`src/rtl/ibex_ahb_pkg.sv`:
```
// Shared AHB-Lite encodings and the byte-enable to HSIZE/offset decoder
// used by the Ibex dual-port AHB master bridge.
package ibex_ahb_pkg;

    localparam logic [1:0] HTRANS_IDLE   = 2'b00;
    localparam logic [1:0] HTRANS_BUSY   = 2'b01;
    localparam logic [1:0] HTRANS_NONSEQ = 2'b10;
    localparam logic [1:0] HTRANS_SEQ    = 2'b11;

    localparam logic [2:0] HSIZE_BYTE  = 3'd0;
    localparam logic [2:0] HSIZE_HALF  = 3'd1;
    localparam logic [2:0] HSIZE_WORD  = 3'd2;
    localparam logic [2:0] HSIZE_DWORD = 3'd3;

    localparam logic [2:0] HBURST_SINGLE = 3'b000;

    localparam logic [3:0] HPROT_FETCH = 4'b0010;
    localparam logic [3:0] HPROT_DATA  = 4'b0011;

    typedef enum logic {
        PORT_INSTR = 1'b0,
        PORT_DATA  = 1'b1
    } port_e;

    typedef struct packed {
        logic [2:0] size;
        logic [2:0] offset;
    } size_off_t;

    // Naturally aligned byte/half/word lanes map to a narrower transfer;
    // anything irregular falls back to a full-width access at offset 0.
    function automatic size_off_t be_to_size(input logic [7:0] be, input int nbytes);
        size_off_t r;
        r.size   = (nbytes == 8) ? HSIZE_DWORD : HSIZE_WORD;
        r.offset = 3'd0;
        for (int k = 0; k < 8; k++) begin
            if (k < nbytes && be == (8'h01 << k)) begin
                r.size   = HSIZE_BYTE;
                r.offset = 3'(k);
            end
        end
        for (int k = 0; k < 8; k += 2) begin
            if (k < nbytes && be == (8'h03 << k)) begin
                r.size   = HSIZE_HALF;
                r.offset = 3'(k);
            end
        end
        if (nbytes == 8) begin
            for (int k = 0; k < 8; k += 4) begin
                if (be == (8'h0F << k)) begin
                    r.size   = HSIZE_WORD;
                    r.offset = 3'(k);
                end
            end
        end
        return r;
    endfunction

endpackage

```
`src/rtl/ibex_ahb_arbiter.sv`:
```
// Selects which core port drives the AHB address phase: fixed data priority
// or round-robin, with the choice frozen while a stalled request is on the bus.
module ibex_ahb_arbiter
    import ibex_ahb_pkg::*;
#(
    parameter int ARB_MODE = 0
) (
    input  logic clk_i,
    input  logic rst_i,
    input  logic instr_req_i,
    input  logic data_req_i,
    input  logic en_i,
    input  logic hready_i,
    input  logic hold_i,
    input  logic hold_sel_i,
    output logic sel_o,
    output logic valid_o,
    output logic gnt_o
);

    port_e ptr_q, ptr_d;
    port_e sel;

    always_comb begin
        if (hold_i) begin
            sel = port_e'(hold_sel_i);
        end else if (instr_req_i && data_req_i) begin
            sel = (ARB_MODE == 1) ? ptr_q : PORT_DATA;
        end else if (data_req_i) begin
            sel = PORT_DATA;
        end else begin
            sel = PORT_INSTR;
        end
    end

    assign valid_o = en_i & ((sel == PORT_DATA) ? data_req_i : instr_req_i);
    assign gnt_o   = valid_o & hready_i;
    assign sel_o   = sel;

    // ptr_q names the port that wins the next contention.
    always_comb begin
        ptr_d = ptr_q;
        if (gnt_o) begin
            ptr_d = (sel == PORT_DATA) ? PORT_INSTR : PORT_DATA;
        end
    end

    always_ff @(posedge clk_i) begin
        if (rst_i) begin
            ptr_q <= PORT_DATA;
        end else begin
            ptr_q <= ptr_d;
        end
    end

endmodule

```
`src/rtl/ibex_ahb_lite_master.sv`:
```
// Merges the Ibex instruction-fetch and LSU req/gnt/rvalid ports onto a single
// pipelined AHB-Lite master (address phase of N+1 overlaps data phase of N).
module ibex_ahb_lite_master
    import ibex_ahb_pkg::*;
#(
    parameter int ADDR_W   = 32,
    parameter int DATA_W   = 32,
    parameter int ARB_MODE = 0
) (
    input  logic                HCLK,
    input  logic                HRESET,
    input  logic                instr_req_i,
    input  logic [ADDR_W-1:0]   instr_addr_i,
    output logic                instr_gnt_o,
    output logic                instr_rvalid_o,
    output logic [DATA_W-1:0]   instr_rdata_o,
    output logic                instr_err_o,
    input  logic                data_req_i,
    input  logic                data_we_i,
    input  logic [DATA_W/8-1:0] data_be_i,
    input  logic [ADDR_W-1:0]   data_addr_i,
    input  logic [DATA_W-1:0]   data_wdata_i,
    output logic                data_gnt_o,
    output logic                data_rvalid_o,
    output logic [DATA_W-1:0]   data_rdata_o,
    output logic                data_err_o,
    output logic [ADDR_W-1:0]   HADDR,
    output logic [1:0]          HTRANS,
    output logic [2:0]          HSIZE,
    output logic [2:0]          HBURST,
    output logic [3:0]          HPROT,
    output logic                HWRITE,
    output logic [DATA_W-1:0]   HWDATA,
    input  logic [DATA_W-1:0]   HRDATA,
    input  logic                HREADY,
    input  logic                HRESP
);

    localparam int         BE_W      = DATA_W / 8;
    localparam int         OFF_W     = $clog2(BE_W);
    localparam logic [2:0] FULL_SIZE = (DATA_W == 64) ? HSIZE_DWORD : HSIZE_WORD;

    logic              rst_q;
    logic              dphase_q, dphase_d;
    logic              owner_q, owner_d;
    logic              hold_q, hold_d;
    logic              hold_sel_q, hold_sel_d;
    logic [DATA_W-1:0] hwdata_q, hwdata_d;

    logic      sel, addr_valid, gnt, addr_en, err_first, dphase_done;
    size_off_t be_dec;
    logic      unused_bits;

    // No new address phase during reset, the cycle after it, or the first
    // cycle of an error response.
    assign err_first = HRESP & ~HREADY;
    assign addr_en   = ~HRESET & ~rst_q & ~err_first;

    ibex_ahb_arbiter #(
        .ARB_MODE (ARB_MODE)
    ) u_arbiter (
        .clk_i       (HCLK),
        .rst_i       (HRESET),
        .instr_req_i (instr_req_i),
        .data_req_i  (data_req_i),
        .en_i        (addr_en),
        .hready_i    (HREADY),
        .hold_i      (hold_q),
        .hold_sel_i  (hold_sel_q),
        .sel_o       (sel),
        .valid_o     (addr_valid),
        .gnt_o       (gnt)
    );

    assign be_dec = be_to_size(8'(data_be_i), BE_W);

    always_comb begin
        HTRANS = HTRANS_IDLE;
        HADDR  = '0;
        HSIZE  = HSIZE_BYTE;
        HWRITE = 1'b0;
        HPROT  = 4'b0000;
        if (addr_valid) begin
            HTRANS = HTRANS_NONSEQ;
            if (sel == PORT_DATA) begin
                HADDR  = {data_addr_i[ADDR_W-1:OFF_W], be_dec.offset[OFF_W-1:0]};
                HSIZE  = be_dec.size;
                HWRITE = data_we_i;
                HPROT  = HPROT_DATA;
            end else begin
                HADDR  = {instr_addr_i[ADDR_W-1:OFF_W], {OFF_W{1'b0}}};
                HSIZE  = FULL_SIZE;
                HPROT  = HPROT_FETCH;
            end
        end
    end

    assign HBURST      = HBURST_SINGLE;
    assign HWDATA      = hwdata_q;
    assign instr_gnt_o = gnt & (sel == PORT_INSTR);
    assign data_gnt_o  = gnt & (sel == PORT_DATA);

    assign dphase_done    = dphase_q & HREADY & ~HRESET;
    assign instr_rvalid_o = dphase_done & (owner_q == PORT_INSTR);
    assign data_rvalid_o  = dphase_done & (owner_q == PORT_DATA);
    assign instr_err_o    = instr_rvalid_o & HRESP;
    assign data_err_o     = data_rvalid_o & HRESP;
    assign instr_rdata_o  = HRDATA;
    assign data_rdata_o   = HRDATA;

    always_comb begin
        dphase_d   = dphase_q;
        owner_d    = owner_q;
        hwdata_d   = hwdata_q;
        hold_d     = addr_valid & ~HREADY;
        hold_sel_d = sel;
        if (dphase_done) begin
            dphase_d = 1'b0;
        end
        if (gnt) begin
            dphase_d = 1'b1;
            owner_d  = sel;
            if (sel == PORT_DATA && data_we_i) begin
                hwdata_d = data_wdata_i;
            end
        end
    end

    always_ff @(posedge HCLK) begin
        rst_q <= HRESET;
        if (HRESET) begin
            dphase_q   <= 1'b0;
            owner_q    <= PORT_INSTR;
            hold_q     <= 1'b0;
            hold_sel_q <= PORT_INSTR;
            hwdata_q   <= '0;
        end else begin
            dphase_q   <= dphase_d;
            owner_q    <= owner_d;
            hold_q     <= hold_d;
            hold_sel_q <= hold_sel_d;
            hwdata_q   <= hwdata_d;
        end
    end

    assign unused_bits = ^{instr_addr_i[OFF_W-1:0], data_addr_i[OFF_W-1:0], be_dec.offset};

endmodule

```
`config.mk`:
```
export PLATFORM = ihp-sg13g2
export DESIGN_NAME = ibex_ahb_lite_master
export DESIGN_NICKNAME = d
export VERILOG_FILES = /design/src/rtl/ibex_ahb_pkg.sv /design/src/rtl/ibex_ahb_arbiter.sv /design/src/rtl/ibex_ahb_lite_master.sv
export SDC_FILE = /design/constraint.sdc
export NUM_CORES = 1
export LEC_CHECK = 0
export ABC_AREA = 0
export BUFFER_PORTS_ARGS = -buffer_cell sg13g2_buf_4
export CORE_UTILIZATION = 28
export CTS_CLUSTER_SIZE = 6
export DETAILED_ROUTE_END_ITERATION = 8
export SLEW_MARGIN = 40
export SYNTH_ARGS = -nofsm -noshare
export SYNTH_HDL_FRONTEND = slang
export SYNTH_SLANG_ARGS = --single-unit
```
`constraint.sdc`:
```
create_clock -name HCLK -period 1.32 [get_ports HCLK]
set_input_delay 0.132 -clock HCLK [delete_from_list [all_inputs] [get_ports HCLK]]
set_output_delay 0.132 -clock HCLK [all_outputs]
set_load 0.1 [all_outputs]
```
# [Yosys cells after proc, flatten, opt, wreduce, memory -nomap -nowiden]
# Cells that the tools add are included.
[totals] in_bits=139 wordCells=57 output_inout_bits=147 ff_bits=37
[classes] reduce_logical=4 n_bitwise=20 muxes=21 n_eq_ne=6
[op_table] op="two-way mux 32 bit" count=2
[op_table] op="two-way mux 5 bit" count=6
[op_table] op="AND 1 bit" count=14
[op_table] op="two-way mux 1 bit" count=9
[op_table] op="equality test 4 x 2 -> 1 bit (second input constant)" count=2
[op_table] op="equality test 4 bit (second input constant)" count=2
[op_table] op="inverter 1 bit" count=6
[op_table] op="equality test 4 x 1 -> 1 bit (second input constant)" count=1
[op_table] op="equality test 4 x 3 -> 1 bit (second input constant)" count=1
[op_table] op="two-way mux 2 bit" count=2
[op_table] op="two-way mux 4 bit" count=1
[op_table] op="two-way mux 3 bit" count=1
[op_table] op="logical AND 1 bit" count=2
[op_table] op="AND reduction 2 bit" count=1
[op_table] op="nonzero test 2 bit" count=1

# [Longest topological paths before layout]
# Gate-level depths: netlist of the first run.
[logic_depth] depth_word=9 mapped_depth=9 depth_no_buf=6

# [Hierarchy]
# A second synthesis of the first run with hierarchy kept.
[unflattened] cells_unflattened=362 hier_area_um2=4882.6
[modules_own_cells] module="ibex_ahb_lite_master" cells_each=355 seq_area_each_um2=1812.6 area_each_um2=4800.9 n_inst=1
[modules_own_cells] module="ibex_ahb_arbiter" cells_each=7 seq_area_each_um2=0.0 area_each_um2=81.6 n_inst=1

# [Worst setup path before layout of the first run]
# OpenSTA, ideal clock, no wires.
[synth_path] path_type="input-to-output" start="input HRESET" end="output data_err_o" path_buffers=2 t_arrival_ns=1.866 required_ns=1.188 setup_slack_ns=-0.678 cell_stages=4 path_cell_list="buf_8 -> buf_1 -> nor3_1 -> and2_1"
[synth_between] elab_chain_len=4
[synth_lines] element="from (decl)" line="ibex_ahb_lite_master.sv:11" rtl="input logic HRESET,"
[synth_lines] element="inverter 1 bit" line="ibex_ahb_lite_master.sv:103" rtl="assign dphase_done = dphase_q & HREADY & ~HRESET;"
[synth_lines] element="AND 1 bit" line="ibex_ahb_lite_master.sv:103"
[synth_lines] element="AND 1 bit" line="ibex_ahb_lite_master.sv:105" rtl="assign data_rvalid_o = dphase_done & (owner_q == PORT_DATA);"
[synth_lines] element="net data_rvalid_o" line="ibex_ahb_lite_master.sv:24" rtl="output logic data_rvalid_o,"
[synth_lines] element="AND 1 bit" line="ibex_ahb_lite_master.sv:107" rtl="assign data_err_o = data_rvalid_o & HRESP;"
[synth_lines] element="to (decl)" line="ibex_ahb_lite_master.sv:26" rtl="output logic data_err_o,"
# The timed path passes the listed nets, and every way through them passes these cells.

# [Worst setup path after layout of the first run]
[layout_path] start="register hold_q" end="output HADDR[27]"
[layout_between] elab_chain_len=4 elab_cells_between_ends=5 classes_between="mux: 4; bitwise: 1"
[layout_lines] element="from (decl)" line="ibex_ahb_lite_master.sv:46" rtl="logic hold_q, hold_d;"
[layout_lines] element="from (signal assigned)" line="ibex_ahb_lite_master.sv:140" rtl="hold_q <= hold_d;"
[layout_lines] element="two-way mux 1 bit (*)" line="ibex_ahb_arbiter.sv:25" rtl="if (hold_i) begin"
[layout_lines] element="two-way mux 1 bit" line="ibex_ahb_arbiter.sv:36" rtl="assign valid_o = en_i & ((sel == PORT_DATA) ? data_req_i : instr_req_i);"
[layout_lines] element="AND 1 bit" line="ibex_ahb_arbiter.sv:36"
[layout_lines] element="two-way mux 32 bit (*)" line="ibex_ahb_lite_master.sv:83" rtl="if (addr_valid) begin"
[layout_lines] element="to (decl)" line="ibex_ahb_lite_master.sv:27" rtl="output logic [ADDR_W-1:0] HADDR,"
# Every way passes the cells marked *; elsewhere a longest branch is shown, timed or not.

==> results by group, run 1 <==
Finish
  – Post-layout util: 48.1%
  – Final Instance Area: 0.00819 mm²
  – # fillers: 997
  – Final Instance Count excl. Fillers: 546
  – Share of post-route cells with drive strength above 1: 46.5%
  – Seq. cell area: 0.00182 mm²
  – Synthesis-to-finish area growth: 65.8%
  – Nets@finish: 684
  – Multi-input logic area: 0.00246 mm²
  – Inserted Diodes: 0

Timing
  – Final slew viol count: 0
  – Fmax: 762 MHz
  – Period minus WS final: 1310 ps
  – Fin crit share: 99.5%
  – Relative slew slack: 92.0%
  – RSZ-0062 raised after global routing: true
  – Setup-failing EPs final: 0
  – Worst Skew: 5.03 ps
  – Slew @ Worst Pin: 200 ps
  – Max-fanout violation count: 0
  – Final hold violation count: 0

Pwr
  – Clk pwr share: 18.7%
  – Sequential Power Share: 55.7%
  – Sw Ratio: 23.6%
  – Internal: 2.11 mW
  – PwrDens: 338 mW/mm²
  – Max VDD drop: 3.60 mV
  – NetSw: 0.653 mW
  – Leakage: 636 nW
  – Comb pwr share: 25.6%

Status
  – Status: finished clean

Routing
  – First-pass detailed-route iteration total: 4
  – Via-to-Cell Ratio: 4.85
  – Routed Antenna Nets: 0
  – Routed wire length: 14.1 mm
  – Wire length per cell: 25.9 µm
  – Starting DRT DRC Count: 156
  – Via count: 2649
  – Residual DRC: 0

Logic synthesis
  – XOR/XNOR share of the synthesized area: 0.588%
  – Top area cells in the synthesized netlist: dfrbpq_1 (37%), buf_1 (13%), nor2b_1 (12%), mux2_1 (12%), nand2_1 (9.1%)
  – Syn avg cell area: 13.6 µm²
  – Mux cell area share after synthesis: 11.8%
  – Compound-Gate Fraction of Synth Area: 6.76%
  – Synth unique cells: 26
  – Largest family of logic cells by synthesized area: simple AND/OR/NAND/NOR gates
  – Register area share after synthesis: 36.7%
  – Simple-gate share of the synthesized area: 26.5%
  – Synth area leader: dfrbpq_1
  – Seq cells post-synth: 37
  – Yosys warnings: 1
  – Top cell type's share of synthesized area: 36.7%
  – Post-Syn Area: 0.00494 mm²
  – Synthesized instance count: 364

Worst hold path
  – HP Start: data_wdata_i[16]
  – Min-delay worst type: in2reg
  – Worst Hold Path Cells: 3
  – Hold Path End: HWDATA[16]

Worst setup path
  – Reg2reg end: HWDATA[3]
  – Critical path type: reg2out
  – Critical Path End Type: output pin
  – Startpoint Class: flop
  – Arrival @ worst endpoint: 1180 ps
  – CP max FO: 8
  – Data required time of the worst path: 1190 ps
  – R2r worst-path depth: 7
  – R2r setup slk: 100 ps
  – Worst R2R Start: rst_q

Global route
  – Total grt overflow: 0
  – Initial antenna violation count: 0
  – Vias in the first global route: 2721
  – First-pass GRT wire length: 19.8 mm
  – Pin count of the biggest net entering global routing: 9
  – Total track usage: 6.37%

Place
  – Cells after DPL: 526
  – Placed Area: 0.00732 mm²
  – HPWL after DPL: 11.6 mm
  – Final weighted congestion in routability-driven placement: 0.550
  – I/O Buffers: 178

Die
  – Die Ht: 168 µm
  – Die Wd: 168 µm
  – FP Rows: 34
  – Top Ports: 286
  – Core ar.: 0.0170 mm²
  – Tapcell count: 0
  – Initial Util: 29.0%
  – Die footprint: 0.0282 mm²

CTS
  – CTS H-tree depth: 3
  – Clock Root Buffer: buf_4
  – Worst-path clk slew: 40 ps
  – TritonCTS clock tree: done
  – CTS Hold Bufs: 0
  – Total CTS buffers: 9
  – Clock insertion delay at the later pin of the skew report: 220 ps
  – Clock Path Buffers: 2
  – Sink Count: 37

Job
  – Maxcap violations: 0
-- worst max-delay path by stage --
| stage | from | endpoint | slack [ps] | cells after the start |
|---|---|---|---|---|
| 2_1_floorplan | HRESET | HADDR[23] | -110 | 7 |
| 3_3_place_gp | HREADY | HWDATA[24] | -20 | 8 |
| 3_5_place_dp | HREADY | HWDATA[1] | -20 | 8 |
| 4_1_cts | rst_q | HADDR[22] | -30 | 7 |
| 5_1_grt | hold_q | HADDR[27] | -90 | 6 |
| 6_report | hold_q | HADDR[27] | 7 | 6 |
-- placed cells by master (no fill, tap or decap), types with 2 or more instances in the layout --
cell type / instances
a21oi_1: 5
a21oi_2: 29
and2_2: 4
buf_1: 26
buf_2: 9
buf_4: 155
buf_8: 42
dfrbpq_1: 35
dfrbpq_2: 2
inv_1: 4
inv_2: 2
mux2_1: 32
nand2_1: 60
nand2_2: 2
nand2b_1: 4
nand3_1: 5
nor2_1: 5
nor2b_1: 65
nor3_2: 2
nor4_2: 2
tiehi: 37
tielo: 7
-- synthesized netlist by cell type --
| cell type | n |
|---|---|
| inv_1 | 2 |
| dfrbpq_1 | 37 |
| nor2_2 | 1 |
| nor4_1 | 2 |
| nand3_1 | 5 |
| buf_16 | 3 |
| buf_1 | 91 |
| tiehi | 1 |
| nand4_1 | 1 |
| nor2b_1 | 66 |
| mux2_1 | 32 |
| xor2_1 | 1 |
| and2_1 | 4 |
| inv_2 | 1 |
| nor3_1 | 3 |
| or2_1 | 1 |
| nand2_1 | 62 |
| a21oi_1 | 34 |
| a21o_1 | 2 |
| tielo | 1 |
| and2_2 | 1 |
| and3_1 | 1 |
| xnor2_1 | 1 |
| buf_8 | 2 |
| nand2b_1 | 4 |
| nor2_1 | 5 |
-- power groups by stage --
| stage | clock [mW] | sequential, mW | combinational [mW] |
|---|---|---|---|
| 2_1_floorplan | 0 | 1.59 | 0.716 |
| 3_3_place_gp | 0 | 1.56 | 0.606 |
| 3_5_place_dp | 0 | 1.56 | 0.614 |
| 4_1_cts | 0.543 | 1.54 | 0.658 |
| 5_1_grt | 0.588 | 1.54 | 0.744 |
| 6_report | 0.518 | 1.54 | 0.708 |
-- kinds of logic (layout without fill, tap and decap cells) --
group	Yosys count	after routing
AND/OR/NAND/NOR	156	156
XOR/XNOR	2	2
other	2	44
AO/OA/AOI/OAI	36	36
buffers and inverters	99	239
multiplexers	32	32
flip-flops	37	37
-- per-layer routing --
layer	up-vias	wire, µm	track usage (%)	part of all wire, %
Metal5	-	0	0	0
Metal4	0	190	0.372	1.3
Metal3	52	6240	9.92	44
Metal2	1155	7710	15.9	55
Metal1	1442	-	-	-
-- repair_timing --
item | in CTS | in global routing
hold endpoints to repair | 0 | 0
endpoints found under the setup margin | 38 | 39
setup buffers | 0 | 8
pin swaps | 1 | 3
resized for setup | 54 | 52
-- layout make-up --
cell class | instances | share of cell area (%)
inverters | 3 | 0.244
flip-flops and latches | 37 | 22.2
multi-input cells | 226 | 30.1
repair buffers | 224 | 41.8
clock inverters | 3 | 0.199
clock buffers | 9 | 1.60
tie cells | 44 | 3.90
-- worst max-delay path, stage by stage (launching register included) --
cell and delay, ps:
dfrbpq_2 210, nor2b_1 110, a21o_2 150, buf_4 140, nand2_1 70, a21oi_1 130, buf_8 140
-- flip-flops by register name (all words and copies together) (netlist names) --
name        cells
HWDATA         32
rst_q           1
hold_q          1
owner_q         1
hold_sel_q      1
dphase_q        1
-- through the flow --
step	hold slack (ps)	setup WS [ps]	power, mW	TNS [ps]
floorplan	164	-112	2.30	-4510
global placement	265	-19.3	2.16	-298
detailed placement	265	-22.0	2.17	-333
CTS	152	-28.3	2.74	-364
global route	142	-87.9	2.87	-1190
finish	161	7.07	2.77	0
Note: power is estimated with default switching activity, not from simulation.
==> inputs of run 2 (changes only) <==
==> constraint.sdc (replaced) <==
create_clock -name HCLK -period 1.55 [get_ports HCLK]
set_input_delay 0.155 -clock HCLK [delete_from_list [all_inputs] [get_ports HCLK]]
set_output_delay 0.155 -clock HCLK [all_outputs]
set_load 0.1 [all_outputs]
==> run 2 against run 1 <==
Net effect:
- first-iteration DRC count decreased by 53%
- sequential share of layout area is 1.9 points higher
- utilization shrank 3.9 points
- worst hold slack got worse by 68 ps
- die area unchanged
- sequential cell count unchanged
- wire length decreased by 6.4%
- cell count down 2.4%
- final area shrank 8.0%
- via count shrank 4.5%
- critical path type unchanged
- largest power group unchanged
- highest routed layer unchanged
==> results by group, run 2 (synthesis gave the netlist of run 1 again) <==
Status
  – Status: finished clean (unchanged)

Timing
  – Final hold violation count: 0 (unchanged)
  – Slew @ Worst Pin: 225 ps (was 200 ps)
  – Max-fanout violation count: 0 (unchanged)
  – Fin crit share: 91.5%
  – Hold WS: 93.2 ps (was 161 ps)
  – RSZ-0062 raised after global routing: true (unchanged)
  – Relative slew slack: 91.0% (was 92.0%)
  – Period minus WS final: 1420 ps
  – Worst Skew: 6.00 ps (was 5.03 ps)
  – Final slew viol count: 0 (unchanged)
  – Setup-failing EPs final: 0 (unchanged)
  – Fmax: 705 MHz

Finish
  – Synthesis-to-finish area growth: 52.5% (was 65.8%)
  – # fillers: 1067 (was 997)
  – Most frequent cells in the layout: buf_4 (180), nor2b_1 (66), nand2_1 (62) (was buf_4 (155), nor2b_1 (65), nand2_1 (60))
  – Post-layout util: 44.2% (was 48.1%)
  – Most common cell after layout, fill and taps aside: buf_4 (unchanged)
  – Nets@finish: 671 (was 684)
  – Final Instance Count excl. Fillers: 533 (was 546)
  – Largest register FFs: 32 (unchanged)
  – Share of post-route cells with drive strength above 1: 37.9% (was 46.5%)
  – Inserted Diodes: 0 (unchanged)

Place
  – Final weighted congestion in routability-driven placement: 0.569 (was 0.550)
  – HPWL after DPL: 11.7 mm (was 11.6 mm)
  – Cells after DPL: 521 (was 526)
  – I/O Buffers: 178 (unchanged)

Worst hold path
  – Min-delay worst type: in2reg (unchanged)

Pwr
  – Total power: 2.29 mW (was 2.77 mW)
  – PwrDens: 304 mW/mm² (was 338 mW/mm²)
  – Leakage: 654 nW (was 636 nW)
  – Max VDD drop: 2.15 mV (was 3.60 mV)

Worst setup path
  – Arrival @ worst endpoint: 1260 ps (was 1180 ps)
  – Critical Path End Type: output pin (unchanged)
  – Worst path top cell family by delay: buffers and inverters (was compound AO/OA/AOI/OAI gates)
  – Most frequent CP cell: nand3_1
  – Startpoint Class: flop (unchanged)
  – R2r setup slk: 300 ps (was 100 ps)
  – CP Buf/Inv Count: 3 (was 2)
  – Cell Chain, Critical Path: nand2b_1 > nand3_1 > nand3_1 > buf_2 > buf_1 > a21oi_1 > buf_8 (was nor2b_1 > a21o_2 > buf_4 > nand2_1 > a21oi_1 > buf_8)
  – Max incr delay on CP: 200 ps (was 210 ps)
  – Critical path type: reg2out (unchanged)
  – Data required time of the worst path: 1390 ps (was 1190 ps)
  – Crit-path slowest cell: dfrbpq_1 (was dfrbpq_2)
  – CP max FO: 8 (unchanged)

CTS
  – Sink Count: 37 (unchanged)
  – Worst-path clk slew: 40 ps (about the same)
  – Total CTS buffers: 9 (unchanged)
  – Clock Path Buffers: 2 (unchanged)
  – CTS Hold Bufs: 0 (unchanged)
  – Postcts setup bufs: 0 (unchanged)
  – Clock Root Buffer: buf_4 (unchanged)
  – Clock insertion delay at the later pin of the skew report: 220 ps (about the same)
  – CTS H-tree depth: 3 (unchanged)
  – TritonCTS clock tree: done (unchanged)
  – Post-cts sizing count: 0 (was 54)

Die
  – Core ar.: 0.0170 mm² (unchanged)
  – FP Rows: 34 (unchanged)
  – Tapcell count: 0 (unchanged)
  – Die Ht: 168 µm (unchanged)
  – Initial Util: 29.0% (unchanged)
  – Die Wd: 168 µm (unchanged)
  – Top Ports: 286 (unchanged)
  – Die footprint: 0.0282 mm² (unchanged)

Routing
  – Via count: 2529 (was 2649)
  – Residual DRC: 0 (unchanged)
  – First-pass detailed-route iteration total: 4 (unchanged)
  – Routed wire length: 13.2 mm (was 14.1 mm)
  – Metal2 Wirelength: 7.01 mm (was 7.71 mm)
  – Via-to-Cell Ratio: 4.74 (was 4.85)
  – Wire length per cell: 24.8 µm (was 25.9 µm)
  – Metal3 routed WL: 6.10 mm (was 6.24 mm)
  – Metal4 WL: 134 µm (was 190 µm)
  – Starting DRT DRC Count: 74 (was 156)
  – Routed Antenna Nets: 0 (unchanged)

Global route
  – Total track usage: 6.23% (was 6.37%)
  – Pin count of the biggest net entering global routing: 9 (unchanged)
  – Total grt overflow: 0 (unchanged)
  – Vias in the first global route: 2723 (was 2721)
  – First-pass GRT wire length: 19.6 mm (was 19.8 mm)
  – Initial antenna violation count: 0 (unchanged)

Job
  – Maxcap violations: 0 (unchanged)
## run 2: cell types whose count changed in the layout (fill, tap and decap cells not counted), sizes merged
cell / change
buf: -13
## run 2: metal layers
metal | up-vias | share of wire, % | track usage (%)
Metal3 | 38 | 46 | 10.4
Metal2 | 1084 | 53 | 14.7
Metal4 | 0 | 1.0 | 0.210
Metal5 | - | 0 | 0
Metal1 | 1407 | - | -
## run 2: worst paths after layout
check	startpoint	end	depth (start not counted)
worst max-delay path	hold_sel_q	HADDR[2]	7
worst min-delay path	HREADY	hold_q	2
worst max register to register	rst_q	HWDATA[23]	7
worst min register to register	dphase_q	dphase_q	2
## run 2: power breakdown
part           switching [mW]  internal [mW]  total (mW)
combinational           0.301          0.234       0.534
sequential            0.00481           1.30        1.31
clock                   0.224          0.219       0.443
## run 2: layout make-up
| class | count | area, µm² | share of cell area (%) |
|---|---|---|---|
| multi-input cells | 226 | 2270 | 30.2 |
| clock buffers | 9 | 131 | 1.73 |
| inverters | 3 | 18.1 | 0.241 |
| flip-flops and latches | 37 | 1810 | 24.1 |
| repair buffers | 211 | 2960 | 39.3 |
| clock inverters | 3 | 16.3 | 0.217 |
| tie cells | 44 | 319 | 4.24 |
## run 2: metrics by stage
step | worst slack [ps] | instance area [µm²] | TNS [ps]
final | 132 | 7530 | 0
after CTS | 77.1 | 7430 | 0
after global routing | -24.4 | 7530 | -31.5
after floorplan | -494 | 5270 | -988
after global placement | 179 | 7280 | 0
after detailed placement | 170 | 7280 | 0
